File: src/rtl/trng_capture_buffer.sv
// ---------------------------------------------------------------------------
// trng_capture_buffer
//
// Purpose:
//   Collects raw entropy from NUM_CH bit channels, whitens them by XOR into a
//   single bit per valid cycle, packs those bits MSB-first into WORD_W-bit
//   words and stores the words in a DEPTH-entry circular buffer.  A rising
//   edge on the button starts a drain of the buffer over a valid/ready
//   stream.  Two capture policies are offered: stop when the buffer is full
//   (entropy arriving while parked is reported as overflow) or ring mode,
//   where the oldest word is overwritten and overflow is reported.
//
// Parameters:
//   NUM_CH  number of entropy bit channels (>= 1)
//   WORD_W  packed word width (>= 2)
//   DEPTH   buffer depth in words (power of 2, >= 2)
//   CNT_W   width of the level output, log2(DEPTH)+1 (derived)
//
// Ports:
//   clk          system clock, all logic on the rising edge
//   rst          synchronous active-high reset
//   button       drain request (already synchronous), rising edge used
//   mode_ring    0 = stop capturing when full, 1 = overwrite oldest word
//   ent_valid    ent_bits carries a fresh sample this cycle
//   ent_bits     one raw entropy bit per channel
//   data_out     head word while draining, zero otherwise
//   data_valid   data_out holds a valid word
//   data_ready   consumer accepts data_out this cycle
//   full         buffer holds DEPTH words
//   empty        buffer holds no words
//   level        number of words stored
//   loading_out  high while capturing (FILL state)
//   overflow     sticky flag: entropy was lost since the last drain/reset
//   state        FILL=0, HOLD=1, DRAIN=2
// ---------------------------------------------------------------------------
module trng_capture_buffer #(
    parameter int NUM_CH = 4,
    parameter int WORD_W = 32,
    parameter int DEPTH  = 16,
    localparam int PTR_W = $clog2(DEPTH),
    localparam int CNT_W = PTR_W + 1
) (
    input  logic              clk,
    input  logic              rst,
    input  logic              button,
    input  logic              mode_ring,
    input  logic              ent_valid,
    input  logic [NUM_CH-1:0] ent_bits,
    output logic [WORD_W-1:0] data_out,
    output logic              data_valid,
    input  logic              data_ready,
    output logic              full,
    output logic              empty,
    output logic [CNT_W-1:0]  level,
    output logic              loading_out,
    output logic              overflow,
    output logic [1:0]        state
);

    // Width of the bit counter inside the word being assembled.
    localparam int BC_W = $clog2(WORD_W);

    typedef enum logic [1:0] {
        FILL  = 2'd0,
        HOLD  = 2'd1,
        DRAIN = 2'd2
    } state_t;

    // -----------------------------------------------------------------------
    // State
    // -----------------------------------------------------------------------
    state_t              state_q,    state_d;
    logic [PTR_W-1:0]    wrPtr_q,    wrPtr_d;
    logic [PTR_W-1:0]    rdPtr_q,    rdPtr_d;
    logic [CNT_W-1:0]    level_q,    level_d;
    logic [BC_W-1:0]     bcnt_q,     bcnt_d;
    // Only the low WORD_W-1 bits of the shift register are ever needed:
    // the final bit of a word is taken straight from the current sample.
    logic [WORD_W-2:0]   sh_q,       sh_d;
    logic                overflow_q, overflow_d;
    logic                btn_q;

    logic [WORD_W-1:0]   mem_q [DEPTH];

    // -----------------------------------------------------------------------
    // Combinational helpers
    // -----------------------------------------------------------------------
    logic                entBit;
    logic [WORD_W-1:0]   packedWord;
    logic                lastBit;
    logic                btnEdge;
    logic                isFull;
    logic                isEmpty;
    logic                memWe;

    assign entBit     = ^ent_bits;
    assign packedWord = {sh_q, entBit};
    assign lastBit    = (bcnt_q == BC_W'(WORD_W - 1));
    assign btnEdge    = button & ~btn_q;
    assign isFull     = (level_q == CNT_W'(DEPTH));
    assign isEmpty    = (level_q == '0);

    // -----------------------------------------------------------------------
    // Next-state logic.  Pushes only happen in FILL and pops only in DRAIN,
    // so the level never has to handle a simultaneous push and pop.
    // -----------------------------------------------------------------------
    always_comb begin
        state_d    = state_q;
        wrPtr_d    = wrPtr_q;
        rdPtr_d    = rdPtr_q;
        level_d    = level_q;
        bcnt_d     = bcnt_q;
        sh_d       = sh_q;
        overflow_d = overflow_q;
        memWe      = 1'b0;

        unique case (state_q)
            FILL: begin
                // A drain request wins over the sample arriving in the same
                // cycle; that sample is simply dropped, not counted as loss.
                if (btnEdge && !isEmpty) begin
                    state_d    = DRAIN;
                    overflow_d = 1'b0;
                end else if (ent_valid) begin
                    sh_d   = packedWord[WORD_W-2:0];
                    bcnt_d = bcnt_q + BC_W'(1);
                    if (lastBit) begin
                        bcnt_d = '0;
                        if (!isFull) begin
                            memWe   = 1'b1;
                            wrPtr_d = wrPtr_q + PTR_W'(1);
                            level_d = level_q + CNT_W'(1);
                            if (!mode_ring && level_q == CNT_W'(DEPTH - 1)) begin
                                state_d = HOLD;
                            end
                        end else if (mode_ring) begin
                            // Overwrite the oldest word; the read pointer
                            // follows so the level stays at DEPTH.
                            memWe      = 1'b1;
                            wrPtr_d    = wrPtr_q + PTR_W'(1);
                            rdPtr_d    = rdPtr_q + PTR_W'(1);
                            overflow_d = 1'b1;
                        end else begin
                            // Full, and ring mode was turned off while still
                            // capturing: the completed word cannot be kept,
                            // so report the loss and park in HOLD.
                            overflow_d = 1'b1;
                            state_d    = HOLD;
                        end
                    end
                end
            end

            HOLD: begin
                // Parked on a full buffer.  The drain request has priority
                // over switching back to ring-mode capture.
                if (btnEdge) begin
                    state_d    = DRAIN;
                    overflow_d = 1'b0;
                end else begin
                    if (ent_valid) begin
                        overflow_d = 1'b1;
                    end
                    if (mode_ring) begin
                        state_d = FILL;
                    end
                end
            end

            DRAIN: begin
                // Entropy and further button edges are ignored here.  The
                // level is always non-zero in DRAIN, so the handshake alone
                // decides the pop.
                if (data_ready) begin
                    rdPtr_d = rdPtr_q + PTR_W'(1);
                    level_d = level_q - CNT_W'(1);
                    if (level_q == CNT_W'(1)) begin
                        state_d = FILL;
                    end
                end
            end

            default: begin
                state_d = FILL;
            end
        endcase
    end

    // -----------------------------------------------------------------------
    // Control registers with synchronous reset.  The partial word (sh_q,
    // bcnt_q) survives HOLD and DRAIN and is only cleared by reset.
    // -----------------------------------------------------------------------
    always_ff @(posedge clk) begin
        if (rst) begin
            state_q    <= FILL;
            wrPtr_q    <= '0;
            rdPtr_q    <= '0;
            level_q    <= '0;
            bcnt_q     <= '0;
            sh_q       <= '0;
            overflow_q <= 1'b0;
            btn_q      <= 1'b0;
        end else begin
            state_q    <= state_d;
            wrPtr_q    <= wrPtr_d;
            rdPtr_q    <= rdPtr_d;
            level_q    <= level_d;
            bcnt_q     <= bcnt_d;
            sh_q       <= sh_d;
            overflow_q <= overflow_d;
            btn_q      <= button;
        end
    end

    // -----------------------------------------------------------------------
    // Word storage.  The contents need no reset: the pointers and level
    // define which entries are meaningful.
    // -----------------------------------------------------------------------
    always_ff @(posedge clk) begin
        if (!rst && memWe) begin
            mem_q[wrPtr_q] <= packedWord;
        end
    end

    // -----------------------------------------------------------------------
    // Outputs.  data_out is forced to zero outside DRAIN so the stream never
    // exposes stale buffer contents.
    // -----------------------------------------------------------------------
    assign data_valid  = (state_q == DRAIN);
    assign data_out    = data_valid ? mem_q[rdPtr_q] : '0;
    assign full        = isFull;
    assign empty       = isEmpty;
    assign level       = level_q;
    assign loading_out = (state_q == FILL);
    assign overflow    = overflow_q;
    assign state       = state_q;

endmodule

File: config.mk
export PLATFORM = ihp-sg13g2
export DESIGN_NAME = trng_capture_buffer
export DESIGN_NICKNAME = d
export VERILOG_FILES = /design/src/rtl/trng_capture_buffer.sv
export SDC_FILE = /design/constraint.sdc
export NUM_CORES = 1
export LEC_CHECK = 0
export BUFFER_PORTS_ARGS = -buffer_cell sg13g2_buf_2
export CORE_MARGIN = 20
export CORE_UTILIZATION = 28
export CTS_CLUSTER_DIAMETER = 50
export DETAILED_ROUTE_END_ITERATION = 10
export SYNTH_ARGS = -nofsm -noshare
export SYNTH_HDL_FRONTEND = slang
export SYNTH_SLANG_ARGS = --single-unit
File: constraint.sdc
create_clock -name clk -period 4.1 [get_ports clk]
set_input_delay 0.82 -clock clk [delete_from_list [all_inputs] [get_ports clk]]
set_output_delay 0.82 -clock clk [all_outputs]
set_load 0.1 [all_outputs]
* Yosys cells after proc, flatten, opt, wreduce, memory -nomap -nowiden
Memories as Yosys holds them, arrays and structs flattened. A register that Yosys moved wholly into a read port is not among the register bits. Index checks and enable logic that the tools add are counted.
Cells by class: add/subtract/negate cells 5, equality and inequality tests 22, muxes and demuxes 45, bitwise operators 3, reduce and logical (&&, ||, !) cells 17
Operators by type and width (number):
- $mux 4 | 10
- $mux 32 | 1
- $mux 5 | 6
- $mux 2 | 10
- $mux 1 | 14
- $reduce_and 7->1 | 2
- $add 5x1->5 const B | 2
- $eq 5x5->1 const B | 2
- $ne 2x2->1 const B | 5
- $pmux 5 s2 | 1
- $reduce_and 5->1 | 2
- $add 4x1->4 const B | 2
- $ne 2x1->1 const B | 4
- $pmux 4 s2 | 1
- $ne 3x1->1 const B | 2
- $ne 3x3->1 const B | 2
- $pmux 2 s3 | 1
- $reduce_and 6->1 | 1
- $eq 5x1->1 const B | 1
- $eq 5x4->1 const B | 1
- $logic_not 5->1 | 1
- $sub 5x1->5 const B | 1
- $ne 4x1->1 const B | 1
- $ne 4x3->1 const B | 1
- other kinds (12) | 18
Storage, ports and cells: bits in registers 53, memory bits (writable) 512, input bits 10, memories 1
Memory list:
- mem_q | words 16, width 32, rd ports 1, clocked after Yosys merged registers in 1, wr ports 1, RTL line 83 | logic [WORD_W-1:0] mem_q [DEPTH];

* Longest topological paths before layout
Gate-level depths: netlist of the first run.
depth after elaboration 9, depth in mapped cells 10

* Least setup slack after synthesis of the first run
Ideal clock, no wire load.
kind reg-to-output, from register state_q[1], in the netlist state[1], to output port data_out[10], arrival 2.249 ns, required time 3.280 ns, setup slack 1.031 ns, cell stages (with the launch flop) 11, cells stage by stage dfrbpq_1 > buf_16 > nand2b_1 > buf_4 > inv_2 > nand2b_1 > buf_2 > buf_2 > nor3_1 > a21oi_1 > o21ai_1
Between the ends: longest elaborated chain between the ends 2
Ends and longest elaborated chain:
- start, declared | RTL line 72 | state_t state_q, state_d;
- start signal, assigned | RTL line 204 | state_q <= state_d;
- $eq 2x2->1 | RTL line 229 | assign data_valid = (state_q == DRAIN);
- net data_valid | RTL line 50 | output logic data_valid,
- $mux 32 | RTL line 230 | assign data_out = data_valid ? mem_q[rdPtr_q] : '0;
- end, declared | RTL line 49 | output logic [WORD_W-1:0] data_out,
The timed path passes the listed nets, and every way through them passes these cells.

* Worst setup path after layout of the first run
from register state_q[1], in the netlist state[1], to output port data_out[31]
Between the ends: longest elaborated chain between the ends 2
Ends and longest elaborated chain (RTL line):
- $eq 2x2->1 | 229
- $mux 32 | 230
Every way passes these cells.

==> run_results.csv, run 1 <==
group,metric,value,unit
power_and_ir_drop,powerDensity,239,mW/mm2
timing,finalCritPeriodShare,84.1,%
run,max_cap_viol_count,0,
cells_and_area,drive_above_1_share,8.86,%
power_and_ir_drop,totalPowerFinal,14000,uW
die,start_util,28.4,%
placed_design,io_buffers,53,
detailed_routing,vias_per_cell,5.79,
synth,avgSynthCellArea,25.5,um2
timing,finalSetupViolations,0,
detailed_routing,vias,16100,
setup_path,crit_arrival,2630,ps
power_and_ir_drop,p_switching,2090,uW
detailed_routing,drt_pass1_iterations,4,
timing,tns,0,ps
clock_tree,numCtsBuffers,112,
min_path,whs_path_depth,2,
clock_tree,cts_root_buf,"buf_16",
timing,rsz0062_at_grt,"false",
power_and_ir_drop,p_leak,7.64,uW
die,chipWidth,461,um
outcome,violations,"max-fanout violations",
cells_and_area,area_growth,18.1,%
detailed_routing,drt_iter0_drc,667,
placed_design,post_dp_cell_area,0.0528,mm2
die,die_h,461,um
setup_path,worst_setup_path_start_kind,"flip-flop",
synth,netlist_instances,1954,
synth,synth_top_cell_by_area,"dfrbpq_1",
detailed_routing,routed_wl,90.9,mm
detailed_routing,routedWlPerCell,32.7,um
detailed_routing,drc_errors,0,
timing,finalMaxSlewViolations,0,
synth,ys_warn_count,1,
setup_path,crit_type,"flip-flop to output port",
synth,synth_area,0.0497,mm2
power_and_ir_drop,p_comb_share,0.7,%
min_path,whs_endpoint,"overflow",
clock_tree,cts_tree,"done",
timing,finalHoldViolCount,0,
timing,post-route-min-period,3450,ps
synth,synth-seq-cells,569,
setup_path,r2r_slack,1490,ps
setup_path,crit_required,3280,ps
clock_tree,clk_latency,350,ps
timing,max_freq,0.290,GHz
setup_path,r2r_end,"mem_q[12][10]",
grt,grt_pass1_wl,136,mm
grt,grt_overflow,0,
synth,yosys-top-cells-area,"dfrbpq_1 (56%), mux2_1 (21%), mux4_1 (7.0%)",
outcome,status,"finished, violations left",
die,nWellTaps,0,
synth,synthDominantCellAreaShare,56.1,%
cells_and_area,final_area,0.0587,mm2
die,die_area,0.213,mm2
grt,grt_max_degree,17,
die,core,0.175,mm2
grt,grt.total_usage,5.51,%
clock_tree,clk_pin_slew,20,ps
synth,yosysSeqAreaShare,56.1,%
timing,drv_fanout,1,
min_path,min_from,"overflow",
power_and_ir_drop,power_frac_clock,45.6,%
power_and_ir_drop,p_sw_share,14.9,%
clock_tree,cts_sinks,569,
clock_tree,cts_setup_buffers,0,
die,io-pin-count,54,
cells_and_area,final_cell_mix,"mux2_1 (577), dfrbpq_1 (569), tiehi (569), buf_1 (232), buf_16 (117)",
placed_design,place_congestion,0.481,
power_and_ir_drop,power.internal,11900,uW
setup_path,r2r_cells,7,
detailed_routing,final_antenna_net_count,0,
clock_tree,cts_buffer_depth,3,
power_and_ir_drop,peakVddDrop,4.44,mV
grt,grt_pass1_vias,17700,
cells_and_area,diodes,0,
timing,skew,17.1,ps
grt,antenna_found_initial,0,
clock_tree,htreeDepth,4,
die,rows,110,
setup_path,end_kind,"output port",
clock_tree,cts-resized-gates,0,
setup_path,reg2reg_from,"state[1]",
synth,synth_cell_type_count,36,
clock_tree,ctsHoldBuffers,0,
timing,max_slew_margin,71.8,%
cells_and_area,nets,2722,
power_and_ir_drop,p_seq_share,53.7,%
setup_path,cp_max_fo,8,
placed_design,dp_hpwl,66.2,mm
cells_and_area,final_common_cell,"mux2_1",
min_path,hp-class,"flip-flop to flip-flop",
timing,worst_pin_slew,707,ps
[state kept, by name, indices dropped and copies added (netlist names), named ones only]
name	flops
bcnt_q	5
btn_q	1
level	5
mem_q	512
overflow	1
rdPtr_q	4
sh_q	31
state	2
wrPtr_q	4
[layer usage]
metal	track usage [%]	routed length (um)	share of wire (%)
Metal5	0	9	0.0099
Metal4	0.0407	1200	1.3
Metal3	9.80	44400	49
Metal2	12.4	45300	50
[metrics by stage]
stage | hold slack [ps] | setup slack (ps) | std cells | util (%)
floorplan | 297 | 1030 | 2522 | -
global placement | 278 | 1030 | 2598 | 30.2
detailed placement | 282 | 956 | 2598 | 30.2
CTS | 289 | 559 | 2776 | 33.6
global route | 306 | 339 | 2776 | 33.6
finish | 286 | 651 | 2776 | 33.6
[cell families after synthesis]
logic type	count (synthesis)	share of synthesized area (%)
buffers and inverters	235	6.90
XOR/XNOR	15	0.438
AO/OA/AOI/OAI	169	3.40
AND/OR/NAND/NOR	297	5.17
multiplexers	668	28.0
flip-flops	569	56.1
other	1	0.0146
[cells in the mapped netlist]
cell type  count
a21o_1         6
a21oi_1       82
a221oi_1      19
a22oi_1       18
and2_1         7
and3_1         2
and3_2         8
and4_1         1
buf_1        107
buf_16        25
buf_2         39
buf_4         18
buf_8         36
dfrbpq_1     569
inv_1          9
inv_2          1
mux2_1       577
mux4_1        91
nand2_1       80
nand2b_1      20
nand3_1       39
nand4_1        7
nor2_1        58
nor2_2         2
nor2b_1       36
nor3_1        20
nor3_2         3
nor4_1         4
nor4_2         2
o21ai_1       44
or2_1          4
or3_1          3
or4_1          1
tiehi          1
xnor2_1       13
xor2_1         2
[power groups by stage]
stage | Sequential [uW] | Combinational (uW) | Clock [uW]
2_1_floorplan | 7590 | 83.1 | 0
3_3_place_gp | 7590 | 95.7 | 0
3_5_place_dp | 7590 | 96.2 | 0
4_1_cts | 7530 | 96.4 | 6420
5_1_grt | 7530 | 123 | 6640
6_report | 7530 | 105 | 6390
[worst max path at each step]
stage,startpoint,endpoint,slack [ps],depth (start not counted)
2_1_floorplan,state[1],data_out[10],1030,10
4_1_cts,state[1],data_out[22],560,8
5_1_grt,state[1],data_out[22],340,8
3_5_place_dp,state[1],data_out[22],960,8
3_3_place_gp,state[1],data_out[22],1030,8
6_report,state[1],data_out[31],650,8
[worst max-delay path: stages (launching register included)]
cell	delay (ps)
dfrbpq_1	200
nand2b_1	240
inv_2	210
nand2_1	330
nor2_1	390
buf_1	330
a22oi_1	130
o21ai_1	140
buf_2	290
[cell type report]
type,instances,area [um2]
Tie cell,569,4130
Timing Repair Buffer,301,2320
Sequential cell,569,27900
Clock buffer,128,5570
Inverter,10,56.2
Clock inverter,50,365
Fill cell,10800,116000
Multi-Input combinational cell,1149,18400
(Power assumes the default switching activity.)
==> run 2: changes to the inputs <==
==> constraint.sdc (replaced) <==
create_clock -name clk -period 3.2 [get_ports clk]
set_input_delay 0.64 -clock clk [delete_from_list [all_inputs] [get_ports clk]]
set_output_delay 0.64 -clock clk [all_outputs]
set_load 0.1 [all_outputs]
==> run 2 against run 1 <==
  * The flow still finishes with violations (max-fanout violations)
  * Critical path depth unchanged
  * Worst hold slack improved by 4.4 ps
  * Routed wire length is 1.8% higher
  * Power increased by 29%
  * Final cell count increased by 0.76%
  * Register-to-register slack got worse by 620 ps
  * Die area unchanged
  * Non-clock buffer count grew 14
  * First-iteration DRC count shrank 1.6%
  * Count of clock-buffer cells in the layout rose by 3
  * Sequential power increased by 28%
  * Largest power group unchanged
  * Highest routed layer unchanged
==> run_results.csv, run 2 (same netlist as run 1, synthesis figures left out) <==
group,metric,value,unit
clock_tree,ctsHoldBuffers,0,
timing,drv_fanout,1,
cells_and_area,nets,2736,
timing,skew,15.3,ps
timing,finalCritPeriodShare,90.2,%
cells_and_area,drive_above_1_share,9.12,%
setup_path,slowest_stage,"buf_1",
clock_tree,htreeDepth,4,
cells_and_area,diodes,0,
min_path,min_from,"overflow",
detailed_routing,final_antenna_net_count,0,
setup_path,crit_required,2560,ps
cells_and_area,biggestRegsByFlops,"mem_q (512), sh_q (31)",
die,die_area,0.213,mm2
clock_tree,cts_setup_buffers,0,
grt,grt_pass1_vias,17800,
die,chipWidth,461,um
placed_design,io_buffers,53,
grt,grt_pass1_wl,138,mm
detailed_routing,drt_pass1_iterations,5,
grt,gr-usage-metal2,12.5,%
timing,tns,0,ps
cells_and_area,multi_input_area,0.0184,mm2
grt,grt_use_metal3,10.1,%
clock_tree,cts_buffer_depth,3,
setup_path,reg2reg_from,"state[1]",
power_and_ir_drop,peakVddDrop,5.23,mV
cells_and_area,post-route-util,33.8,%
timing,finalSetupViolations,0,
power_and_ir_drop,totalPowerFinal,18000,uW
cells_and_area,largest_reg_flops,512,
cells_and_area,final_common_cell,"mux2_1",
setup_path,r2r_cells,7,
cells_and_area,regMostFlops,"mem_q",
setup_path,crit_type,"flip-flop to output port",
min_path,hp-class,"flip-flop to flip-flop",
clock_tree,clk_latency,340,ps
clock_tree,cts_root_buf,"buf_16",
clock_tree,numCtsBuffers,112,
setup_path,critPathBufInv,4,
detailed_routing,drc_errors,0,
setup_path,r2r_slack,870,ps
timing,post-route-min-period,2890,ps
outcome,violations,"max-fanout violations",
grt,grt.total_usage,5.61,%
die,nWellTaps,0,
outcome,status,"finished, violations left",
timing,finalMaxSlewViolations,0,
timing,rsz0062_at_grt,"false",
placed_design,dp_hpwl,66.8,mm
die,io-pin-count,54,
timing,finalHoldViolCount,0,
detailed_routing,drt_iter0_drc,656,
placed_design,place_congestion,0.479,
power_and_ir_drop,powerDensity,305,mW/mm2
run,max_cap_viol_count,0,
grt,grt_overflow,0,
setup_path,crit_path_max_incr_delay,380,ps
die,core,0.175,mm2
cells_and_area,area_growth,19.0,%
die,start_util,28.4,%
setup_path,critPathTopFamily,"buffers and inverters",
min_path,whs_path_depth,2,
cells_and_area,regArea,0.0279,mm2
grt,use_metal4,0.0310,%
setup_path,crit_chain,"buf_1 > buf_2 > buf_1 > mux4_1 > nor2b_1 > a21oi_1 > o21ai_1 > buf_2",
setup_path,end_kind,"output port",
grt,grt_max_degree,17,
cells_and_area,final_cell_mix,"mux2_1 (577), dfrbpq_1 (569), tiehi (569), buf_1 (241), buf_16 (121)",
setup_path,r2r_end,"mem_q[4][11]",
grt,antenna_found_initial,0,
timing,max_slew_margin,64.9,%
die,die_h,461,um
detailed_routing,vias_per_cell,5.81,
clock_tree,cts_sinks,569,
die,rows,110,
clock_tree,clk_pin_slew,20,ps
grt,busiest_layer,"Metal2",
power_and_ir_drop,p_leak,7.62,uW
detailed_routing,vias,16200,
detailed_routing,routed_wl,92.6,mm
clock_tree,cts-resized-gates,0,
detailed_routing,routedWlPerCell,33.1,um
setup_path,crit_arrival,2250,ps
timing,worst_pin_slew,881,ps
cells_and_area,nFillCells,10800,
setup_path,cp_max_fo,8,
clock_tree,cts_tree,"done",
setup_path,worst_setup_path_start_kind,"flip-flop",
timing,max_freq,0.346,GHz
min_path,whs_endpoint,"overflow",
run 2: cell count changes in the layout (fill, tap and decap cells not counted):
cell / before / now
buf_1: 232 / 241
buf_16: 117 / 121
buf_2: 68 / 60
buf_4: 1 / 4
buf_8: 11 / 20
inv_1: 26 / 29
inv_2: 25 / 24
inv_4: 9 / 11
run 2: cell type report:
| cell class | count | share of cell area [%] |
|---|---|---|
| flip-flops and latches | 569 | 47.1 |
| multi-input cells | 1149 | 31.1 |
| clock buffers | 131 | 9.52 |
| tie cells | 569 | 6.98 |
| repair buffers | 315 | 4.52 |
| clock inverters | 54 | 0.668 |
| inverters | 10 | 0.0950 |
run 2: through the flow:
step / hold WS [ps] / instance area, um2 / worst slack [ps] / std cells
2_1_floorplan: 297 / 53900 / 311 / 2522
3_3_place_gp: 278 / 53200 / 552 / 2612
3_5_place_dp: 279 / 53200 / 521 / 2612
4_1_cts: 293 / 59200 / 176 / 2797
5_1_grt: 313 / 59200 / 56.3 / 2797
6_report: 290 / 59200 / 314 / 2797
run 2: worst reg2reg max path, stage by stage (launching register included):
cell and delay, ps:
dfrbpq_1 200, buf_1 160, nor2_2 150, a22oi_1 230, nor4_2 380, nand3_1 620, buf_2 300, mux2_1 170
run 2: worst max-delay path by stage:
stage	end	slack, ps	cells past startpoint	start
after detailed placement	mem_q[4][23]	520	7	button
final	data_out[28]	310	8	flip-flop
after CTS	data_out[0]	180	9	flip-flop
after global routing	data_out[0]	60	9	flip-flop
after global placement	mem_q[4][23]	550	7	button
after floorplan	data_out[10]	310	10	state[1]
run 2: layer usage:
layer | routed length [um] | part of all wire, %
Metal2 | 46000 | 50
Metal3 | 45400 | 49
Metal4 | 1150 | 1.2
Metal5 | 5 | 0.0054
run 2: where the power goes:
part,internal (uW),switching (uW)
logic,17.0,122
registers,9650,4.43
clock network,5700,2540
total,15400,2670
